Note: the PDK is modified. The flow below ran on ASAP7 with modified .lib files, in which the cells' delays, pin capacitances and power were randomly rescaled. The results are therefore not those of the original ASAP7. The other PDK files (.lef, .gds, wire RC) are unchanged.

**src/rtl/insn_queue_if.sv**
```systemverilog
// Fetch-to-decode handshake bundle for the instruction queue.
// Master is the fetch/decode side, slave is the queue.
interface insn_queue_if #(
  parameter int ADDR_WIDTH = 32,
  parameter int INSN_WIDTH = 32
);
  logic                  in_valid;
  logic                  in_ready;
  logic [ADDR_WIDTH-1:0] in_pc;
  logic [INSN_WIDTH-1:0] in_insn;
  logic                  out_valid;
  logic                  out_ready;
  logic [ADDR_WIDTH-1:0] out_pc;
  logic [INSN_WIDTH-1:0] out_insn;

  modport master (
    output in_valid, in_pc, in_insn, out_ready,
    input  in_ready, out_valid, out_pc, out_insn
  );

  modport slave (
    input  in_valid, in_pc, in_insn, out_ready,
    output in_ready, out_valid, out_pc, out_insn
  );
endinterface

```
**src/rtl/insn_queue.sv**
```systemverilog
// Fetch-to-decode instruction FIFO; NOP on the output when empty.
// Optional INSN_QUEUE_BYPASS_EN: zero-latency pass-through when empty.
module insn_queue #(
  parameter int ADDR_WIDTH = 32,
  parameter int INSN_WIDTH = 32,
  parameter int DEPTH      = 4
) (
  input  logic                     clk,
  input  logic                     reset_n,
  input  logic                     flush,
  insn_queue_if.slave              q,
  output logic [$clog2(DEPTH):0]   count
);
  localparam int PW = $clog2(DEPTH);
  localparam logic [PW:0] FULL_CNT = (PW+1)'(DEPTH);

  typedef struct packed {
    logic [ADDR_WIDTH-1:0] pc;
    logic [INSN_WIDTH-1:0] insn;
  } entry_t;

  entry_t        mem [DEPTH];
  logic [PW-1:0] rptr;
  logic [PW-1:0] wptr;
  logic [PW:0]   cnt;

  logic full;
  logic empty;
  logic byp;
  logic wr;
  logic rd;

  assign full  = (cnt == FULL_CNT);
  assign empty = (cnt == '0);

`ifdef INSN_QUEUE_BYPASS_EN
  assign byp = empty && q.in_valid && !flush && reset_n;
`else
  assign byp = 1'b0;
`endif

  // A bypassed entry taken by decode in the same cycle is never stored
  assign wr = q.in_valid && !full && !flush && !(byp && q.out_ready);
  assign rd = !empty && q.out_ready && !flush;

  assign q.in_ready  = !full;
  assign q.out_valid = !empty || byp;
  assign count       = cnt;

  always_comb begin
    q.out_pc   = '0;
    q.out_insn = '0;
    unique case (1'b1)
      !empty: begin
        q.out_pc   = mem[rptr].pc;
        q.out_insn = mem[rptr].insn;
      end
      byp: begin
        q.out_pc   = q.in_pc;
        q.out_insn = q.in_insn;
      end
      default: ;
    endcase
  end

  always_ff @(posedge clk) begin
    if (wr) begin
      mem[wptr] <= '{pc: q.in_pc, insn: q.in_insn};
    end
  end

  always_ff @(posedge clk or negedge reset_n) begin
    if (!reset_n) begin
      rptr <= '0;
      wptr <= '0;
      cnt  <= '0;
    end else if (flush) begin
      rptr <= '0;
      wptr <= '0;
      cnt  <= '0;
    end else begin
      if (wr) wptr <= wptr + PW'(1);
      if (rd) rptr <= rptr + PW'(1);
      cnt <= cnt + (PW+1)'(wr) - (PW+1)'(rd);
    end
  end
endmodule

```
**src/flat_wrapper.sv**
```systemverilog
// flat-port wrapper written by rule: the top's interface ports become plain ports
module insn_queue_flat 
#(
  parameter int ADDR_WIDTH = 32,
  parameter int INSN_WIDTH = 32,
  parameter int DEPTH      = 4
)
  (clk, reset_n, flush, count, q_in_valid, q_in_pc, q_in_insn, q_out_ready, q_in_ready, q_out_valid, q_out_pc, q_out_insn);
  insn_queue_if #(.ADDR_WIDTH(ADDR_WIDTH), .INSN_WIDTH(INSN_WIDTH)) q_i ();
  input  logic clk;
  input  logic reset_n;
  input  logic flush;
  output logic [$clog2(DEPTH):0] count;
  input wire logic [$bits(q_i.in_valid)-1:0] q_in_valid;
  input wire logic [$bits(q_i.in_pc)-1:0] q_in_pc;
  input wire logic [$bits(q_i.in_insn)-1:0] q_in_insn;
  input wire logic [$bits(q_i.out_ready)-1:0] q_out_ready;
  output wire logic [$bits(q_i.in_ready)-1:0] q_in_ready;
  output wire logic [$bits(q_i.out_valid)-1:0] q_out_valid;
  output wire logic [$bits(q_i.out_pc)-1:0] q_out_pc;
  output wire logic [$bits(q_i.out_insn)-1:0] q_out_insn;
  assign q_i.in_valid = q_in_valid;
  assign q_i.in_pc = q_in_pc;
  assign q_i.in_insn = q_in_insn;
  assign q_i.out_ready = q_out_ready;
  assign q_in_ready = q_i.in_ready;
  assign q_out_valid = q_i.out_valid;
  assign q_out_pc = q_i.out_pc;
  assign q_out_insn = q_i.out_insn;
  insn_queue #(.ADDR_WIDTH(ADDR_WIDTH), .INSN_WIDTH(INSN_WIDTH), .DEPTH(DEPTH)) u_core (.clk(clk), .reset_n(reset_n), .flush(flush), .q(q_i), .count(count));
endmodule
```
**config.mk**
```make
export PLATFORM = asap7
export DESIGN_NAME = insn_queue_flat
export DESIGN_NICKNAME = d
export VERILOG_FILES = /design/src/rtl/insn_queue_if.sv /design/src/rtl/insn_queue.sv /design/src/flat_wrapper.sv
export SDC_FILE = /design/constraint.sdc
export NUM_CORES = 1
export LEC_CHECK = 0
export BUFFER_PORTS_ARGS = -buffer_cell BUFx2_ASAP7_75t_R
export CORE_UTILIZATION = 40
export CORNER = TC
export DETAILED_ROUTE_END_ITERATION = 12
export SLEW_MARGIN = 10
export SYNTH_ARGS = -nofsm -noshare
export SYNTH_HDL_FRONTEND = slang
export SYNTH_SLANG_ARGS = --single-unit
export TC_NLDM_LIB_FILES = /design/modified/asap7sc7p5t_AO_RVT_TT_nldm_211120.lib /design/modified/asap7sc7p5t_INVBUF_RVT_TT_nldm_220122.lib /design/modified/asap7sc7p5t_OA_RVT_TT_nldm_211120.lib /design/modified/asap7sc7p5t_SIMPLE_RVT_TT_nldm_211120.lib /design/modified/asap7sc7p5t_SEQ_RVT_TT_nldm_220123.lib
```
**constraint.sdc**
```tcl
# times in ps, capacitances in fF
create_clock -name clk -period 960 [get_ports clk]
set_clock_uncertainty 10 [all_clocks]
set_input_delay 144 -clock clk [delete_from_list [all_inputs] [get_ports clk]]
set_output_delay 144 -clock clk [all_outputs]
set_load 0.5 [all_outputs]
```
**asap7_excerpts/config.mk**
```make
# From asap7/config.mk (excerpt)
# A value set with ?= is a default, which the design's own settings replace.
export DONT_USE_CELLS          = *x1p*_ASAP7* *xp*_ASAP7*
export DONT_USE_CELLS          += SDF* ICG*
export MIN_ROUTING_LAYER       ?= M2
export MIN_CLK_ROUTING_LAYER   ?= M4
export MAX_ROUTING_LAYER       ?= M7
```
**asap7_excerpts/tech.lef**
```lef
# From asap7/lef/asap7_tech_1x_201209.lef (excerpt)
LAYER M1
  TYPE ROUTING ;
  DIRECTION VERTICAL ;
  PITCH 0.036 ;
  WIDTH 0.018 ;
END M1
LAYER M2
  TYPE ROUTING ;
  DIRECTION HORIZONTAL ;
  WIDTH 0.018 ;
  PITCH 0.045 0.036 ;
END M2
LAYER M3
  TYPE ROUTING ;
  DIRECTION VERTICAL ;
  PITCH 0.036 ;
  WIDTH 0.018 ;
END M3
LAYER M4
  TYPE ROUTING ;
  DIRECTION HORIZONTAL ;
  PITCH 0.048 ;
  WIDTH 0.024 ;
END M4
LAYER M5
  TYPE ROUTING ;
  DIRECTION VERTICAL ;
  PITCH 0.048 ;
  WIDTH 0.024 ;
END M5
LAYER M6
  TYPE ROUTING ;
  DIRECTION HORIZONTAL ;
  PITCH 0.064 ;
  WIDTH 0.032 ;
END M6
LAYER M7
  TYPE ROUTING ;
  DIRECTION VERTICAL ;
  PITCH 0.064 ;
  WIDTH 0.032 ;
  TYPE ROUTING ;
  DIRECTION VERTICAL ;
END M7
# From asap7/lef/asap7sc7p5t_28_R_1x_220121a.lef (excerpt)
SITE asap7sc7p5t
  CLASS CORE ;
  SIZE 0.054 BY 0.270 ;
END asap7sc7p5t
```
**asap7_excerpts/setRC.tcl**
```tcl
# From asap7/setRC.tcl (excerpt)
# Resistance in kohm and capacitance in fF, per um of wire. Final timing uses extracted values instead.
set_layer_rc -layer M2 -resistance 4.62311E-02 -capacitance 1.84542E-01
set_layer_rc -layer M3 -resistance 3.63251E-02 -capacitance 1.53955E-01
set_layer_rc -layer M4 -resistance 2.03083E-02 -capacitance 1.89434E-01
set_layer_rc -layer M5 -resistance 1.93005E-02 -capacitance 1.71593E-01
set_layer_rc -layer M6 -resistance 1.18619E-02 -capacitance 1.76146E-01
set_layer_rc -layer M7 -resistance 1.25311E-02 -capacitance 1.47030E-01
set_wire_rc -signal -resistance 3.23151E-02 -capacitance 1.73323E-01
set_wire_rc -clock -resistance 5.13971E-02 -capacitance 1.44549E-01
```
**asap7_excerpts/modified/cells.lib**
```liberty
/* modified .lib: these are not the original PDK's values */
/* Excerpt of the modified library that the flow read. Cells: for some kinds of gate, the type with
   the most total area after synthesis (run 1). It also covers part of the worst setup path after
   layout (run 1). Delay tables are given for some arcs of that path, cut to the rows and columns
   near its slews and loads. Where several tables fit an arc's edges, the slowest sets its delay;
   tables that set no delay on this path are left out. The other tables are samples, cut to their
   first index points. Units and nominal conditions, the same in each file, are given once.
   Everything else is left out. */
/* /design/modified/asap7sc7p5t_AO_RVT_TT_nldm_211120.lib (modified) */
library (asap7sc7p5t_AO_RVT_TT_nldm_211120) {
  delay_model : table_lookup;
  capacitive_load_unit (1,ff);
  leakage_power_unit : "1pW";
  time_unit : "1ps";
  voltage_unit : "1V";
  nom_voltage : 0.7;
  lu_table_template (delay_template_7x7_x1) {
    variable_1 : input_net_transition;
    variable_2 : total_output_net_capacitance;
  }
  cell (AO21x1_ASAP7_75t_R) {
    area : 0.08748;
    leakage_power () {
      value : 209.906;
    }
    pin (Y) {
      direction : output;
      function : "(A1 * A2) + (B)";
      max_capacitance : 46.08;
      timing () {
        related_pin : "A1";
        timing_sense : positive_unate;
        timing_type : combinational;
        cell_rise (delay_template_7x7_x1) {
          index_1 ("5, 10, 20");
          index_2 ("0.72, 1.44, 2.88");
          values ( \
            "35.1716, 42.0748, 54.6188", \
            "37.5086, 44.4085, 56.941", \
            "41.8015, 48.7087, 61.2667" \
          );
        }
      }
    }
    pin (A1) {
      direction : input;
      capacitance : 0.600507;
      rise_capacitance : 0.600507;
      fall_capacitance : 0.591277;
    }
    pin (A2) {
      direction : input;
      capacitance : 0.615622;
      rise_capacitance : 0.615622;
      fall_capacitance : 0.615179;
    }
    pin (B) {
      direction : input;
      capacitance : 0.616396;
      rise_capacitance : 0.609671;
      fall_capacitance : 0.616396;
    }
  }
}
/* /design/modified/asap7sc7p5t_INVBUF_RVT_TT_nldm_220122.lib (modified) */
library (asap7sc7p5t_INVBUF_RVT_TT_nldm_211120) {
  lu_table_template (delay_template_7x7_x1) {
    variable_1 : input_net_transition;
    variable_2 : total_output_net_capacitance;
  }
  cell (BUFx2_ASAP7_75t_R) {
    area : 0.0729;
    leakage_power () {
      value : 225.103;
    }
    pin (Y) {
      direction : output;
      function : "A";
      max_capacitance : 92.16;
    }
    pin (A) {
      direction : input;
      capacitance : 0.609078;
      rise_capacitance : 0.609078;
      fall_capacitance : 0.609022;
    }
  }
  cell (BUFx6f_ASAP7_75t_R) {
    area : 0.1458;
    pin (Y) {
      direction : output;
      function : "A";
      max_capacitance : 184.32;
      timing () {
        related_pin : "A";
        timing_sense : positive_unate;
        timing_type : combinational;
        cell_rise (delay_template_7x7_x1) {
          index_1 ("160, 320");
          index_2 ("23.04, 46.08, 92.16");
          values ( \
            "76.5859, 97.7385, 140.028", \
            "93.714, 114.752, 156.861" \
          );
        }
      }
    }
    pin (A) {
      direction : input;
      capacitance : 1.37127;
      rise_capacitance : 1.36993;
      fall_capacitance : 1.37127;
    }
  }
  cell (INVx1_ASAP7_75t_R) {
    area : 0.04374;
    leakage_power () {
      value : 128.92;
    }
    pin (Y) {
      direction : output;
      function : "!A";
      max_capacitance : 46.08;
    }
    pin (A) {
      direction : input;
      capacitance : 0.830704;
      rise_capacitance : 0.830704;
      fall_capacitance : 0.830327;
    }
  }
  cell (INVx4_ASAP7_75t_R) {
    area : 0.08748;
    pin (Y) {
      direction : output;
      function : "!A";
      max_capacitance : 184.32;
      timing () {
        related_pin : "A";
        timing_sense : negative_unate;
        timing_type : combinational;
        cell_rise (delay_template_7x7_x1) {
          index_1 ("40, 80, 160");
          index_2 ("23.04, 46.08");
          values ( \
            "73.3609, 115.088", \
            "98.9263, 142.389", \
            "135.877, 193.953" \
          );
        }
      }
    }
    pin (A) {
      direction : input;
      capacitance : 3.13084;
      rise_capacitance : 3.13037;
      fall_capacitance : 3.13084;
    }
  }
}
/* /design/modified/asap7sc7p5t_OA_RVT_TT_nldm_211120.lib (modified) */
library (asap7sc7p5t_OA_RVT_TT_nldm_211120) {
  lu_table_template (delay_template_7x7_x1) {
    variable_1 : input_net_transition;
    variable_2 : total_output_net_capacitance;
  }
  power_lut_template (power_template_7x7_x1) {
    variable_1 : input_transition_time;
    variable_2 : total_output_net_capacitance;
  }
  cell (OA211x2_ASAP7_75t_R) {
    area : 0.11664;
    leakage_power () {
      value : 351.75;
    }
    pin (Y) {
      direction : output;
      function : "(A1 * B * C) + (A2 * B * C)";
      max_capacitance : 92.16;
      timing () {
        related_pin : "B";
        timing_sense : positive_unate;
        timing_type : combinational;
        when : "(A1 * A2 * C)";
        cell_fall (delay_template_7x7_x1) {
          index_1 ("20, 40");
          index_2 ("1.44, 2.88");
          values ( \
            "47.7616, 52.5492", \
            "56.7961, 61.5204" \
          );
        }
      }
      internal_power () {
        related_pin : "C";
        when : "(!A1 * A2 * B)";
        rise_power (power_template_7x7_x1) {
          index_1 ("5, 10");
          index_2 ("1.44, 2.88");
          values ( \
            "0.262729, 0.271359", \
            "0.259978, 0.268802" \
          );
        }
      }
    }
    pin (A1) {
      direction : input;
      capacitance : 0.639401;
      rise_capacitance : 0.632891;
      fall_capacitance : 0.639401;
    }
    pin (A2) {
      direction : input;
      capacitance : 0.677149;
      rise_capacitance : 0.676813;
      fall_capacitance : 0.677149;
    }
    pin (B) {
      direction : input;
      capacitance : 0.515894;
      rise_capacitance : 0.515894;
      fall_capacitance : 0.507689;
    }
    pin (C) {
      direction : input;
      capacitance : 0.529835;
      rise_capacitance : 0.529835;
      fall_capacitance : 0.518571;
    }
  }
}
/* /design/modified/asap7sc7p5t_SIMPLE_RVT_TT_nldm_211120.lib (modified) */
library (asap7sc7p5t_SIMPLE_RVT_TT_nldm_211120) {
  lu_table_template (delay_template_7x7_x1) {
    variable_1 : input_net_transition;
    variable_2 : total_output_net_capacitance;
  }
  power_lut_template (power_template_7x7_x1) {
    variable_1 : input_transition_time;
    variable_2 : total_output_net_capacitance;
  }
  cell (AND3x1_ASAP7_75t_R) {
    area : 0.08748;
    leakage_power () {
      value : 271.044;
    }
    pin (Y) {
      direction : output;
      function : "(A * B * C)";
      max_capacitance : 46.08;
      timing () {
        related_pin : "A";
        timing_sense : positive_unate;
        timing_type : combinational;
        cell_rise (delay_template_7x7_x1) {
          index_1 ("5, 10, 20");
          index_2 ("0.72, 1.44, 2.88");
          values ( \
            "43.8064, 51.3712, 64.3084", \
            "46.398, 54.0574, 66.846", \
            "52.1302, 59.5694, 72.484" \
          );
        }
      }
    }
    pin (A) {
      direction : input;
      capacitance : 0.55437;
      rise_capacitance : 0.553756;
      fall_capacitance : 0.55437;
    }
    pin (B) {
      direction : input;
      capacitance : 0.519834;
      rise_capacitance : 0.519834;
      fall_capacitance : 0.508635;
    }
    pin (C) {
      direction : input;
      capacitance : 0.519153;
      rise_capacitance : 0.519153;
      fall_capacitance : 0.50692;
    }
  }
  cell (FAx1_ASAP7_75t_R) {
    area : 0.20412;
    leakage_power () {
      value : 396.793;
    }
    pin (CON) {
      direction : output;
      function : "(!A * !B) + (!A * !CI) + (!B * !CI)";
      max_capacitance : 46.08;
      timing () {
        related_pin : "A";
        timing_sense : negative_unate;
        timing_type : combinational;
        cell_rise (delay_template_7x7_x1) {
          index_1 ("5, 10");
          index_2 ("0.72, 1.44, 2.88");
          values ( \
            "29.5325, 38.1958, 55.4276", \
            "31.9925, 40.7384, 57.9491" \
          );
        }
      }
    }
    pin (SN) {
      direction : output;
      function : "(A * B * !CI) + (A * !B * CI) + (!A * B * CI) + (!A * !B * !CI)";
      max_capacitance : 46.08;
    }
    pin (A) {
      direction : input;
      capacitance : 1.77215;
      rise_capacitance : 1.76859;
      fall_capacitance : 1.77215;
    }
    pin (B) {
      direction : input;
      capacitance : 1.93681;
      rise_capacitance : 1.93598;
      fall_capacitance : 1.93681;
    }
    pin (CI) {
      direction : input;
      capacitance : 1.44963;
      rise_capacitance : 1.44753;
      fall_capacitance : 1.44963;
    }
  }
  cell (NAND2x1_ASAP7_75t_R) {
    area : 0.08748;
    leakage_power () {
      value : 140.503;
    }
    pin (Y) {
      direction : output;
      function : "(!A) + (!B)";
      max_capacitance : 46.08;
      timing () {
        related_pin : "A";
        timing_sense : negative_unate;
        timing_type : combinational;
        cell_fall (delay_template_7x7_x1) {
          index_1 ("40, 80, 160, 320");
          index_2 ("0.72, 1.44");
          values ( \
            "16.1313, 19.8971", \
            "19.8679, 25.0257", \
            "23.2946, 30.6067", \
            "24.0599, 34.8802" \
          );
        }
      }
      internal_power () {
        related_pin : "B";
        rise_power (power_template_7x7_x1) {
          index_1 ("5, 10, 20");
          index_2 ("0.72, 1.44");
          values ( \
            "0.197773, 0.20564", \
            "0.189992, 0.196156", \
            "0.182295, 0.186985" \
          );
        }
      }
    }
    pin (A) {
      direction : input;
      capacitance : 1.33675;
      rise_capacitance : 1.33675;
      fall_capacitance : 1.28786;
    }
    pin (B) {
      direction : input;
      capacitance : 1.33695;
      rise_capacitance : 1.33494;
      fall_capacitance : 1.33695;
    }
  }
  cell (NOR2x1_ASAP7_75t_R) {
    area : 0.08748;
    leakage_power () {
      value : 113.247;
    }
    pin (Y) {
      direction : output;
      function : "(!A * !B)";
      max_capacitance : 46.08;
      timing () {
        related_pin : "A";
        timing_sense : negative_unate;
        timing_type : combinational;
        cell_rise (delay_template_7x7_x1) {
          index_1 ("5, 10, 20");
          index_2 ("0.72, 1.44, 2.88");
          values ( \
            "18.1375, 23.6204, 34.4218", \
            "21.0759, 26.6021, 37.4597", \
            "25.7413, 31.8905, 42.8063" \
          );
        }
      }
    }
    pin (A) {
      direction : input;
      capacitance : 1.04141;
      rise_capacitance : 1.00229;
      fall_capacitance : 1.04141;
    }
    pin (B) {
      direction : input;
      capacitance : 1.05787;
      rise_capacitance : 1.05787;
      fall_capacitance : 1.0553;
    }
  }
  cell (OR3x1_ASAP7_75t_R) {
    area : 0.08748;
    leakage_power () {
      value : 209.427;
    }
    pin (Y) {
      direction : output;
      function : "(A) + (B) + (C)";
      max_capacitance : 46.08;
      timing () {
        related_pin : "A";
        timing_sense : positive_unate;
        timing_type : combinational;
        cell_rise (delay_template_7x7_x1) {
          index_1 ("5, 10, 20");
          index_2 ("0.72, 1.44, 2.88");
          values ( \
            "14.5021, 17.8378, 24.177", \
            "16.3286, 19.658, 26.0072", \
            "19.4624, 22.7999, 29.156" \
          );
        }
      }
    }
    pin (A) {
      direction : input;
      capacitance : 0.561934;
      rise_capacitance : 0.561934;
      fall_capacitance : 0.559941;
    }
    pin (B) {
      direction : input;
      capacitance : 0.525409;
      rise_capacitance : 0.514656;
      fall_capacitance : 0.525409;
    }
    pin (C) {
      direction : input;
      capacitance : 0.525681;
      rise_capacitance : 0.513924;
      fall_capacitance : 0.525681;
    }
  }
  cell (TIEHIx1_ASAP7_75t_R) {
    area : 0.04374;
    leakage_power () {
      value : 1.77997;
    }
    pin (H) {
      direction : output;
      function : "1";
    }
  }
  cell (XNOR2x2_ASAP7_75t_R) {
    area : 0.16038;
    leakage_power () {
      value : 641.015;
    }
    pin (Y) {
      direction : output;
      function : "(A * B) + (!A * !B)";
      max_capacitance : 92.16;
      timing () {
        related_pin : "A";
        timing_sense : positive_unate;
        timing_type : combinational;
        when : "B";
        cell_rise (delay_template_7x7_x1) {
          index_1 ("5, 10");
          index_2 ("1.44, 2.88");
          values ( \
            "41.1131, 48.0516", \
            "43.2808, 50.2184" \
          );
        }
      }
    }
    pin (A) {
      direction : input;
      capacitance : 0.982382;
      rise_capacitance : 0.978077;
      fall_capacitance : 0.982382;
    }
    pin (B) {
      direction : input;
      capacitance : 0.949751;
      rise_capacitance : 0.949751;
      fall_capacitance : 0.844128;
    }
  }
}
/* /design/modified/asap7sc7p5t_SEQ_RVT_TT_nldm_220123.lib (modified) */
library (asap7sc7p5t_SEQ_RVT_TT_nldm_220123) {
  lu_table_template (delay_template_7x7) {
    variable_1 : input_net_transition;
    variable_2 : total_output_net_capacitance;
  }
  power_lut_template (passive_power_template_7x1) {
    variable_1 : input_transition_time;
  }
  cell (DFFASRHQNx1_ASAP7_75t_R) {
    area : 0.37908;
    pin (QN) {
      direction : output;
      function : "IQN";
      max_capacitance : 46.08;
      timing () {
        related_pin : "CLK";
        timing_sense : non_unate;
        timing_type : rising_edge;
        cell_fall (delay_template_7x7) {
          index_1 ("20, 40");
          index_2 ("1.44, 2.88, 5.76");
          values ( \
            "68.9064, 78.8138, 93.4541", \
            "75.0813, 84.9916, 99.6362" \
          );
        }
      }
    }
    pin (CLK) {
      direction : input;
      capacitance : 0.606398;
      rise_capacitance : 0.606398;
      fall_capacitance : 0.604036;
    }
    pin (D) {
      direction : input;
      capacitance : 0.735799;
      rise_capacitance : 0.735799;
      fall_capacitance : 0.731969;
    }
    pin (RESETN) {
      direction : input;
      capacitance : 0.969125;
      rise_capacitance : 0.969125;
      fall_capacitance : 0.965894;
    }
    pin (SETN) {
      direction : input;
      capacitance : 1.41408;
      rise_capacitance : 1.41118;
      fall_capacitance : 1.41408;
    }
    ff (IQN,IQNN) {
      clear : "!SETN";
      clocked_on : "CLK";
      next_state : "!D";
      preset : "!RESETN";
    }
  }
  cell (DFFHQNx1_ASAP7_75t_R) {
    area : 0.2916;
    leakage_power () {
      value : 599.614;
    }
    pin (QN) {
      direction : output;
      function : "IQN";
      max_capacitance : 46.08;
    }
    pin (CLK) {
      direction : input;
      capacitance : 0.621904;
      rise_capacitance : 0.621552;
      fall_capacitance : 0.621904;
      internal_power () {
        when : "(!D * !QN)";
        fall_power (passive_power_template_7x1) {
          index_1 ("5, 10, 20");
          values ( \
            "0.59679, 0.593221, 0.587086" \
          );
        }
      }
    }
    pin (D) {
      direction : input;
      capacitance : 0.732057;
      rise_capacitance : 0.732057;
      fall_capacitance : 0.727975;
    }
    ff (IQN,IQNN) {
      clocked_on : "CLK";
      next_state : "!D";
    }
  }
}
```
The following results are with the modified .lib, not the original.
==> Yosys cells after proc, flatten, opt, wreduce, memory -nomap -nowiden <==
Memory sizes are Yosys's and may differ from the RTL's.
Cells that the tools add are included.
{ "classes": {"addsub": 4, "eq_ne": 1, "n_mux": 9, "reduce_logical": 10} }
{ "op_table": {"columns": ["op", "count"], "rows": [
  ["$mux 32", 2],
  ["$mux 2", 4],
  ["$add 2x1->2 const B", 2],
  ["$logic_and 1x1->1", 4],
  ["$reduce_bool 2->1", 2],
  ["$add 3x1->3", 1],
  ["$eq 3x3->1 const B", 1],
  ["$logic_not 1->1", 3],
  ["$logic_not 3->1", 1],
  ["$mux 3", 1],
  ["$sub 3x1->3", 1],
  ["$mux 1", 2]
]} }
{ "word_totals": {"reg_bits": 7, "ramBits": 256, "output_inout_bits": 69, "n_memories": 1} }
{ "mem_list": {"columns": ["memory", "words", "width", "read_ports", "rd_clocked_by_memory_dff", "write_ports", "line_no", "rtl"], "rows": [
  ["u_core.mem", 4, 64, 1, 0, 1, "insn_queue.sv:22", "entry_t mem [DEPTH];"]
]} }

==> Logic depth before layout (Yosys ltp) <==
Gate-level depths: netlist (run 1).
{ "depth": {"depth_word": 7, "mapped_depth": 9} }

==> Least setup slack after synthesis (run 1) <==
Ideal clock, no wire load.
{ "synth_timing": {"path_kind": "register to register", "startpoint": "register u_core.cnt[1] (netlist: u_core.count[1])", "endpoint": "register u_core.cnt[2] (netlist: u_core.count[2])", "setup_time_ps": 29.1, "t_arrival_ps": 558.4, "t_required_ps": 920.9, "slack_ps": 362.5, "path_stages_with_launch": 10, "n_path_buf": 2, "period_less_slack_ps": 597.5, "cell_sequence": "DFFASRHQNx1 > NAND2x2 > OA21x2 > BUFx3 > BUFx2 > AND3x1 > FAx1 > XNOR2x2 > XNOR2x2 > AND2x2"} }
{ "synth_between": {"elab_chain_len": 7} }
{ "synth_lines": {"columns": ["item", "line_no", "rtl"], "rows": [
  ["start: declaration", "insn_queue.sv:25", "logic [PW:0] cnt;"],
  ["start signal: assignment", "insn_queue.sv:84", "cnt <= cnt + (PW+1)'(wr) - (PW+1)'(rd);"],
  ["$eq 3x3->1", "insn_queue.sv:33", "assign full = (cnt == FULL_CNT);"],
  ["$logic_not 1->1", "insn_queue.sv:43", "assign wr = q.in_valid && !full && !flush && !(byp && q.out_ready);"],
  ["$logic_and 1x1->1 (2 in series)", "insn_queue.sv:43", null],
  ["$add 3x1->3", "insn_queue.sv:84", null],
  ["$sub 3x1->3 *", "insn_queue.sv:84", null],
  ["$mux 3 *", "insn_queue.sv:77", "end else if (flush) begin"]
]} }
Mark *: on every way between the ends. The rest lies on a longest branch, timed or not.
A chain may end at the register's enable or synchronous reset.

==> Worst setup path after layout (run 1) <==
{ "layout_timing": {"startpoint": "register u_core.rptr[0]", "endpoint": "output port q_out_insn[26]"} }
{ "layout_between": {"elab_chain_len": 2} }
{ "layout_lines": {"columns": ["item", "line_no", "rtl"], "rows": [
  ["start: declaration", "insn_queue.sv:23", "logic [PW-1:0] rptr;"],
  ["start signal: assignment", "insn_queue.sv:83", "if (rd) rptr <= rptr + PW'(1);"],
  ["$mem_v2 4x64", null, null],
  ["$mux 32", "insn_queue.sv:53", "unique case (1'b1)"],
  ["end: declaration", "flat_wrapper.sv:21", "output wire logic [$bits(q_i.out_insn)-1:0] q_out_insn;"]
]} }
Every way passes these cells.

==> The excerpt's cells in the synthesized netlist (run 1) <==
{ "synth_cell_usage": {"columns": ["cell_type", "count", "area_um2"], "rows": [
  ["DFFHQNx1", 256, 74.650],
  ["OA211x2", 130, 15.163],
  ["NAND2x1", 132, 11.547],
  ["AND3x1", 128, 11.197],
  ["AO21x1", 123, 10.760],
  ["INVx1", 198, 8.661],
  ["BUFx2", 91, 6.634],
  ["NOR2x1", 67, 5.861],
  ["OR3x1", 67, 5.861],
  ["DFFASRHQNx1", 7, 2.654],
  ["BUFx6f", 12, 1.750],
  ["XNOR2x2", 4, 0.642],
  ["FAx1", 1, 0.204],
  ["TIEHIx1", 1, 0.044],
  ["types not in the excerpt (15)", 241, 24.757],
  ["total", 1458, 180.384]
]} }

==> Cell delays on the worst setup path of the routed design (run 1) <==
With extracted wires. A load is pins plus wire; the timer also models wire resistance, so a delay can differ from the table's value at that load.
{ "layout_path_start": {"path_kind": "register to output", "launch_clk_at_ps": 145.9} }
{ "layout_path_arcs": {"columns": ["cell_type", "arc", "edges", "wire_delay_in_ps", "input_transition_ps", "fanout", "output_load_fF", "arc_delay_ps", "out_arrival_ps"], "rows": [
  ["DFFASRHQNx1", "CLK->QN", "rise->fall", 0.0, 23.5, 2, 4.59, 88.4, 234.3],
  ["INVx4", "A->Y", "fall->rise", 0.3, 56.3, 32, 37.79, 103.5, 338.1],
  ["BUFx6f", "A->Y", "rise->rise", 3.7, 182.6, 35, 41.78, 83.7, 425.5],
  ["BUFx24", "A->Y", "rise->rise", 21.3, 121.9, 36, 42.72, 72.2, 518.9],
  ["NAND2x1", "A->Y", "rise->fall", 31.9, 109.9, 1, 1.09, 24.2, 575.0],
  ["OA211x2", "B->Y", "fall->fall", 0.1, 26.8, 1, 0.80, 48.7, 623.9],
  ["OA21x2", "A1->Y", "fall->fall", 0.1, 23.0, 1, 0.66, 31.5, 655.4],
  ["BUFx2", "A->Y", "fall->fall", 0.0, 11.3, 1, 0.73, 26.2, 681.6]
]} }
{ "layout_path_end": {"t_arrival_ps": 681.7, "t_required_ps": 806.0, "slack_ps": 124.3} }

The following results are with the modified .lib, not the original.
==> results.txt, run 1 <==
max-slew violations -> 0
Synth top area share -> 41.4%
synthesized-area fraction occupied by and/or/nand/nor cells -> 19.9%
number of buffers added by the clock tree synthesis step -> 35
dominant combinational cell family by area after synthesis -> compound AO/OA/AOI/OAI gates
most frequently used flop master after synthesis -> DFFHQNx1
number of antenna diodes -> 0
number of DRC violations after detailed routing -> 0
fraction of the mapped netlist area in adder cells -> 0.113%
critical path class -> register to output port
routability congestion estimate from global placement -> 0.530
Worst Hold Margin -> 27.6 ps
starting density of the core -> 40.5%
maximum number of pins on one net before global-route repair -> 89
die area -> 540 sq um
1st-pass router iterations -> 4
most common library cells after synthesis -> DFFHQNx1 (256), INVx1 (198), OA21x2 (134)
peak fanout along the critical path -> 36
leading area contributor after synthesis -> DFFHQNx1
WL per Instance -> 2.47 um
most frequent cell after synthesis -> DFFHQNx1
mean post-synth cell area -> 0.124 sq um
Critical path origin -> u_core.rptr[0]
synth top area cells -> DFFHQNx1 (41%), OA211x2 (8.4%), OA21x2 (7.6%)
static leakage power -> 370 nW
wire length on M4 -> 385 um
RSZ-0062 raised after global routing -> false
max-capacitance violation count -> 0
run status -> complete, no violations
synthesized instance count -> 1458
clock insertion delay at the later pin of the skew report -> 146 ps
Final period util -> 87.0%
multi-input logic area -> 83.5 sq um
CTS tree -> done
chip width -> 23.2 um
share of the synthesized area in compound gates (AO/OA/AOI/OAI) -> 25.9%
Register-to-Register Setup Slack -> 328 ps
class of the tightest hold or removal check -> input pin to register
Reg area -> 77.3 sq um
sequential area share after synthesis -> 42.9%
vertical extent of the die -> 23.2 um
total setup buffers inserted after CTS -> 0
average via count per standard cell -> 7.59
cell count of the worst reg-to-reg path -> 8
actual transition at the worst max-transition pin -> 264 ps
share of post-route cells with drive strength above 1 -> 36.3%
I/O pin total -> 138
Critical Path Sink -> q_out_insn[26]
global-route wire length before repair -> 6390 um
Routed Antenna Nets -> 0
length of routed wiring on M2 -> 1790 um
WP data arrival -> 682 ps
quantity of gates resized following cts -> 0
vias in the first global route -> 11.6k
number of buffer cells added on primary ports -> 137
Netlist cell types -> 29
synthesis warning total -> 1
endpoint class of the critical path -> output port
critical register-to-register path endpoint -> u_core.count[2]
Via Count -> 13.0k
Setup TNS -> 0 ps
data required time at the worst endpoint -> 806 ps
Syn Std Cell Area -> 180 sq um
highest clock rate -> 1200 MHz
Filler Cell Count -> 2299
routed length on M3 -> 1890 um
share of synthesized flip-flops with an asynchronous set or reset -> 2.66%
Std-Cell Rows -> 78
buffer depth of the longest clock path -> 3
worst reg2reg startpoint -> u_core.count[1]
peak ir drop on the vdd network -> 2.17 mV
library cell used as clock root buffer -> BUFx4
count of final setup violators -> 0
drt initial violations -> 268
headroom to the max-slew limit -> 17.5%
DPL Wire Length -> 2400 um
clock transition at the register clock pins on the worst setup and hold paths after CTS -> 24 ps
highest routed layer -> M5
kind of start point of the critical path -> register
htree depth -> 2
number of register bits inferred by synthesis -> 263
CTS sink count -> 263
core area -> 446 sq um
Final min period -> 836 ps
pwr dens -> 9230 mW/mm^2
residual overflow from global routing -> 0
Overall Power -> 0.00180 W
synthesized-area fraction occupied by xor and xnor cells -> 0.356%
final number of hold-violating endpoints -> 0
combined global-route utilization of all metal layers -> 9.34%
total number of nets in the final design -> 1604
Detailed Route WL -> 4210 um
area growth from synthesis to layout -> 8.07%
[state kept, by name, summed over array words and instances, names as in the netlist]
signal	cells
u_core.mem	256
u_core.wptr	2
u_core.count	3
u_core.rptr	2
[layer usage]
layer	vias to the layer above	track usage [%]
M6	0	0
M3	731	17.6
M4	134	2.80
M7	-	0
M5	0	2.54
M2	7104	22.9
M1	4992	-
[critical path: stages (launching register included)]
cell and delay [ps]:
DFFASRHQNx1 88, INVx4 103, BUFx6f 84, BUFx24 72, NAND2x1 24, OA211x2 49
OA21x2 31, BUFx2 26
[layout make-up]
| class | instances | area share [%] |
|---|---|---|
| clock buffer | 52 | 3.96 |
| timing repair buffer | 160 | 6.47 |
| multi-input combinational | 868 | 42.8 |
| tap | 156 | 2.33 |
| tie | 7 | 0.157 |
| inverter | 199 | 4.54 |
| clock inverter | 2 | 0.0748 |
| sequential | 263 | 39.7 |
[worst min-delay path by stage]
stage	from	end	slack, ps	cells past startpoint
2_1_floorplan	u_core.mem[2][0]	u_core.mem[2][0]	79	2
3_3_place_gp	u_core.mem[2][43]	u_core.mem[2][43]	81	2
3_5_place_dp	u_core.mem[2][29]	u_core.mem[2][29]	81	2
4_1_cts	reset_n	u_core.count[2]	6	2
5_1_grt	q_in_pc[2]	u_core.mem[0][34]	13	2
6_report	q_in_pc[2]	u_core.mem[0][34]	28	2
[placed cells by master (no fill, tap or decap), drive strengths merged, types with 4 or more instances in the layout]
| cell | instances |
|---|---|
| DFFASRHQN | 7 |
| OR3 | 67 |
| DFFHQN | 256 |
| OA211 | 130 |
| AND3 | 129 |
| OA21 | 134 |
| XNOR2 | 4 |
| BUF | 212 |
| AND2 | 4 |
| NOR2 | 67 |
| INV | 201 |
| AO21 | 192 |
| TIEHI | 7 |
| NAND2 | 134 |
[stage by stage]
step	setup slack, ps	std cells	area [sq um]	utilization (%)
final	124	1707	195	43.7
after CTS	139	1705	194	43.6
after floorplan	362	1464	181	-
after global placement	307	1650	187	41.8
after detailed placement	302	1650	187	41.8
after global routing	99.0	1707	195	43.7
[logic make-up (layout without fill, tap and decap cells)]
group	after synthesis	after routing
buffers and inverters	326	413
flip-flops	263	263
adder cells (fa/ha/maj)	1	1
AO/OA/AOI/OAI	457	457
other	1	7
XOR/XNOR	4	4
AND/OR/NAND/NOR	406	406
[power by group]
part / leakage (nW) / total [W] / switching, W / internal [W]
sequential: 155 / 0.000754 / 0.000110 / 0.000643
clock: 17.1 / 0.000286 / 0.000139 / 0.000147
combinational: 198 / 0.000760 / 0.000325 / 0.000435
total: 370 / 0.00180 / 0.000575 / 0.00122
[repair_timing]
item / in CTS / in global routing
setup endpoints to repair: 0 / 0
hold endpoints to repair: 7 / 1
hold buffers: 1 / 1
No activity file was read; power rests on OpenSTA's default activity.
==> run 2, diff against run 1 <==
- ABC_AREA: default -> 1
The following results are with the modified .lib, not the original.
==> run 2 against run 1 <==
  * Combinational power is 3.2% higher
  * Core utilization is 1.3 points lower
  * Worst setup slack better by 77 ps
  * Worst hold slack worse by 0.87 ps
  * Clock power is 9.4% lower
  * Via count is 5.3% higher
  * Non-clock buffer count is 2 higher
  * First-iteration DRC count is 8.2% higher
  * Flip-flop and latch count stayed put
  * Design area is 5.3% higher
  * Register-to-register slack worse by 31 ps
  * Critical path type unchanged
  * Largest cell class unchanged
==> results.txt, run 2 <==
run status -> complete, no violations
routed length on M3 -> 2130 um
I/O pin total -> 138
Netlist cell types -> 26
most common cell after layout, fill and taps aside -> DFFHQNx1
CTS sink count -> 263
clock transition at the register clock pins on the worst setup and hold paths after CTS -> 27 ps
residual overflow from global routing -> 0
maximum number of pins on one net before global-route repair -> 117
number of register bits inferred by synthesis -> 263
starting density of the core -> 40.7%
synthesis warning total -> 1
max-capacitance violation count -> 0
most common library cells after synthesis -> DFFHQNx1 (256), NAND2x1 (205), OR3x1 (201)
share of synthesized flip-flops with an asynchronous set or reset -> 2.66%
DPL Wire Length -> 2540 um
final number of hold-violating endpoints -> 0
chip width -> 24.2 um
drt initial violations -> 290
total setup buffers inserted after CTS -> 0
routability congestion estimate from global placement -> 0.520
max-slew violations -> 0
WP data arrival -> 605 ps
global-route wire length before repair -> 6630 um
area growth from synthesis to layout -> 4.30%
Syn Std Cell Area -> 197 sq um
worst reg2reg startpoint -> u_core.count[1]
RSZ-0062 raised after global routing -> false
number of DRC violations after detailed routing -> 0
peak ir drop on the vdd network -> 2.53 mV
hold buffers post-CTS -> 0
Worst Hold Margin -> 26.7 ps
mean post-synth cell area -> 0.126 sq um
CTS tree -> done
critical path class -> register to output port
headroom to the max-slew limit -> 16.6%
final worst slack -> 201 ps
total number of nets in the final design -> 1662
peak fanout along the critical path -> 41
cell count of the worst reg-to-reg path -> 6
htree depth -> 1
core area -> 484 sq um
Filler Cell Count -> 2466
combined global-route utilization of all metal layers -> 8.75%
Reg area -> 77.3 sq um
Final period util -> 79.0%
placed standard-cell area -> 199 sq um
Synth top area share -> 37.9%
WL per Instance -> 2.45 um
wire length on M4 -> 243 um
Final min period -> 759 ps
Register-to-Register Setup Slack -> 297 ps
count of final setup violators -> 0
max FFs per register -> 256
data required time at the worst endpoint -> 806 ps
kind of start point of the critical path -> register
multi-input logic area -> 95.0 sq um
Via Count -> 13.6k
most frequent cell after synthesis -> DFFHQNx1
buffer depth of the longest clock path -> 3
length of routed wiring on M2 -> 1800 um
highest clock rate -> 1320 MHz
synth top area cells -> DFFHQNx1 (38%), OAI21x1 (12%), NAND2x1 (9.1%)
share of post-route cells with drive strength above 1 -> 28.7%
most frequently used flop master after synthesis -> DFFHQNx1
endpoint class of the critical path -> output port
library cell used as clock root buffer -> BUFx8
design area -> 205 sq um
vias in the first global route -> 12.4k
register with the most flip-flops -> u_core.mem
Detailed Route WL -> 4320 um
Std-Cell Rows -> 81
number of buffers added by the clock tree synthesis step -> 16
actual transition at the worst max-transition pin -> 267 ps
Routed Antenna Nets -> 0
critical register-to-register path endpoint -> u_core.mem[0][19]
die area -> 585 sq um
synthesized instance count -> 1557
minimum setup slack after placement -> 247 ps
static leakage power -> 387 nW
quantity of gates resized following cts -> 0
number of antenna diodes -> 0
most frequent cells in the layout -> DFFHQNx1 (256), NAND2x1 (205), OR3x1 (201), INVx1 (199), OAI21x1 (197)
Setup TNS -> 0 ps
sequential area share after synthesis -> 39.3%
number of buffer cells added on primary ports -> 137
1st-pass router iterations -> 4
vertical extent of the die -> 24.2 um
clock insertion delay at the later pin of the skew report -> 128 ps
class of the tightest hold or removal check -> input pin to async pin
pwr dens -> 8750 mW/mm^2
average via count per standard cell -> 7.75
leading area contributor after synthesis -> DFFHQNx1
[run 2: worst max-delay path by stage]
stage                     from  depth (start not counted)                end
2_1_floorplan            flush                          8    u_core.count[2]
3_3_place_gp             flush                          5  u_core.mem[3][47]
3_5_place_dp             flush                          5  u_core.mem[3][51]
4_1_cts        u_core.count[0]                          5     q_out_insn[29]
5_1_grt        u_core.count[0]                          5     q_out_insn[29]
6_report       u_core.count[0]                          5     q_out_insn[29]
[run 2: report_power, final]
part | switching [W] | internal, W | total [W] | leakage, nW
registers | 0.000122 | 0.000632 | 0.000754 | 155
clock network | 0.000136 | 0.000123 | 0.000259 | 14.8
logic | 0.000385 | 0.000399 | 0.000784 | 217
total | 0.000643 | 0.00115 | 0.00180 | 387
[run 2: cells by family (layout without fill, tap and decap cells)]
group	Yosys count	count (layout)	synth area share [%]
XOR/XNOR	3	3	0.244
AND/OR/NAND/NOR	481	481	22.0
AO/OA/AOI/OAI	454	454	25.9
buffers and inverters	354	391	12.4
other	1	7	0.0222
adder cells (fa/ha/maj)	1	1	0.104
flip-flops	263	263	39.3
[run 2: cell type report]
type / instances / area share [%]
well taps: 162 / 2.30
clock buffers: 24 / 2.82
flip-flops and latches: 263 / 37.6
multi-input cells: 939 / 46.3
clock inverters: 2 / 0.0568
inverters: 203 / 4.37
repair buffers: 162 / 6.38
tie cells: 7 / 0.149
[run 2: worst max-delay path: stages, from the launching register on]
cell and delay (ps):
DFFASRHQNx1 90, INVx1 57, OR2x2 125, BUFx3 112, OA21x2 47, BUFx2 26
[run 2: routing by layer]
layer	track usage (%)	share of wire [%]	vias up
M3	18.2	49	569
M2	20.7	42	7675
M5	1.93	3.2	2
M4	1.63	5.6	106
M7	0	0	-
M1	-	-	5295
M6	0	0	0
[run 2: through the flow]
step	total power (W)	utilization [%]	std cells
final	0.00180	42.4	1762
after global routing	0.00186	42.4	1762
after CTS	0.00181	42.4	1761
after detailed placement	0.00156	41.2	1735
after global placement	0.00155	41.2	1735
after floorplan	0.00146	-	1563
==> run 3, diff against run 2 <==
- clock period: 960 -> 609 ps (I/O delays scaled with it)
The following results are with the modified .lib, not the original.
==> run 3 against run 2 <==
  * Critical path depth unchanged
  * Largest power group unchanged
  * Via count up 1.3%
  * Critical endpoint is now q_out_insn[22]
  * Die area unchanged
==> results.txt, run 3 (synthesized netlist as in run 2, its figures left out) <==
core area -> 484 sq um
max-capacitance violation count -> 0
number of DRC violations after detailed routing -> 0
number of cells in the design after placement -> 1739
global-route layer with the greatest usage -> M2
Internal Pwr Total -> 0.00187 W
M4 Use GR -> 1.64%
count of final setup violators -> 0
WL per Instance -> 2.52 um
total number of nets in the final design -> 1690
die area -> 585 sq um
global-route wire length before repair -> 6760 um
headroom to the max-slew limit -> 15.3%
highest clock rate -> 1660 MHz
endpoint class of the critical path -> output port
delay of the slowest cell on the worst path -> 99 ps
chip width -> 24.2 um
number of antenna diodes -> 0
Detailed Route WL -> 4520 um
buffer depth of the longest clock path -> 3
I/O pin total -> 138
class of the tightest hold or removal check -> input pin to register
static leakage power -> 407 nW
starting density of the core -> 40.7%
power share of the clock group -> 14.5%
M2 track utilization from global routing -> 21.2%
Filler Cell Count -> 2497
combined global-route utilization of all metal layers -> 8.93%
run status -> complete, no violations
minimum setup slack after placement -> 68.5 ps
residual overflow from global routing -> 0
max-slew violations -> 0
average via count per standard cell -> 7.72
Final min period -> 602 ps
critical path class -> register to output port
CTS tree -> done
register with the most flip-flops -> u_core.mem
switching fraction of total power -> 35.9%
number of buffers added by the clock tree synthesis step -> 17
number of buffer cells added on primary ports -> 137
share of total power in combinational logic -> 44.6%
Std-Cell Rows -> 81
Reg power frac -> 40.9%
most frequent cells in the layout -> DFFHQNx1 (256), NAND2x1 (205), OR3x1 (201), INVx1 (198), OAI21x1 (197)
kind of start point of the critical path -> register
vertical extent of the die -> 24.2 um
Routed Antenna Nets -> 0
peak ir drop on the vdd network -> 3.70 mV
most common cell after layout, fill and taps aside -> DFFHQNx1
actual transition at the worst max-transition pin -> 271 ps
worst path cell trace -> BUFx24, NAND2x1, OA211x2, OA21x2, BUFx2
area growth from synthesis to layout -> 7.09%
vias in the first global route -> 12.6k
slowest library cell on the worst path -> DFFASRHQNx1
1st-pass router iterations -> 4
CTS sink count -> 263
WP data arrival -> 500 ps
M3 Resource Use GR -> 18.6%
pwr dens -> 13800 mW/mm^2
htree depth -> 1
routability congestion estimate from global placement -> 0.526
drt initial violations -> 308
Setup TNS -> 0 ps
share of post-route cells with drive strength above 1 -> 30.1%
net switching power figure -> 0.00105 W
DPL Wire Length -> 2520 um
final worst slack -> 7.35 ps
library cell used as clock root buffer -> BUFx8
final cell count without fillers -> 1792
data required time at the worst endpoint -> 508 ps
RSZ-0062 raised after global routing -> false
Via Count -> 13.8k
clock transition at the register clock pins on the worst setup and hold paths after CTS -> 28 ps
maximum number of pins on one net before global-route repair -> 161
clock insertion delay at the later pin of the skew report -> 127 ps
Register-to-Register Setup Slack -> 96 ps
peak fanout along the critical path -> 99
Final period util -> 98.8%
final number of hold-violating endpoints -> 0
max FFs per register -> 256
==> run 3: cell types whose count changed in the layout (fill, tap and decap cells not counted), sizes merged <==
cell  previous run  this run
BUF            186       213
INV            205       208
==> run 3: power groups by stage <==
stage / combinational [W] / sequential, W / clock, W
after detailed placement: 0.00125 / 0.00122 / 0
after floorplan: 0.00110 / 0.00120 / 0
final: 0.00130 / 0.00119 / 0.000424
after global routing: 0.00136 / 0.00121 / 0.000443
after global placement: 0.00124 / 0.00122 / 0
after CTS: 0.00125 / 0.00119 / 0.000429
==> run 3: final timing paths <==
check	start	endpoint	cells past startpoint
min in group asynchronous	reset_n	u_core.wptr[1]	4
worst min register to register	u_core.mem[0][1]	u_core.mem[0][1]	1
worst max register to register	u_core.count[1]	u_core.mem[1][12]	7
worst max-delay path	u_core.rptr[0]	q_out_insn[22]	5
max in group asynchronous	reset_n	u_core.wptr[0]	4
worst min-delay path	q_in_pc[0]	u_core.mem[3][32]	3
==> run 3: layer usage <==
metal | up-vias | routed length [um]
M6 | 0 | 0
M3 | 621 | 2250
M2 | 7748 | 1820
M5 | 0 | 141
M1 | 5353 | -
M4 | 109 | 314
M7 | - | 0
==> run 3: timing repair <==
action | CTS | global route
pin swaps | 0 | 0
setup buffers | 0 | 12
hold buffers | 3 | 0
cloned | 0 | 7
resized for setup | 1 | 3
setup endpoints to repair | 45 | 29
hold endpoints to repair | 7 | 0
==> run 3: layout make-up <==
type	instances	area [sq um]	area share, %
Clock buffer	24	5.73	2.72
Multi-Input combinational cell	939	95.0	45.1
Sequential cell	263	77.3	36.7
Tap cell	162	4.72	2.24
Tie cell	7	0.306	0.145
Timing Repair Buffer	189	18.3	8.68
Clock inverter	5	0.452	0.214
Inverter	203	8.98	4.26
==> run 3: per-stage QoR <==
stage               hold WS (ps)  utilization [%]  instance area, sq um  power (W)
finish                      9.42             43.5                   211    0.00291
CTS                         5.19             42.7                   207    0.00288
floorplan                   51.6                -                   197    0.00230
global route                2.92             43.5                   211    0.00301
global placement            52.6             41.4                   200    0.00246
detailed placement          53.2             41.4                   200    0.00247
==> run 3: critical path, delay by kind of cell, from the launching register on <==
kind	cells	cell delay, ps
compound gates	2	71
simple gates	1	49
flops	1	99
buf+inv	2	104
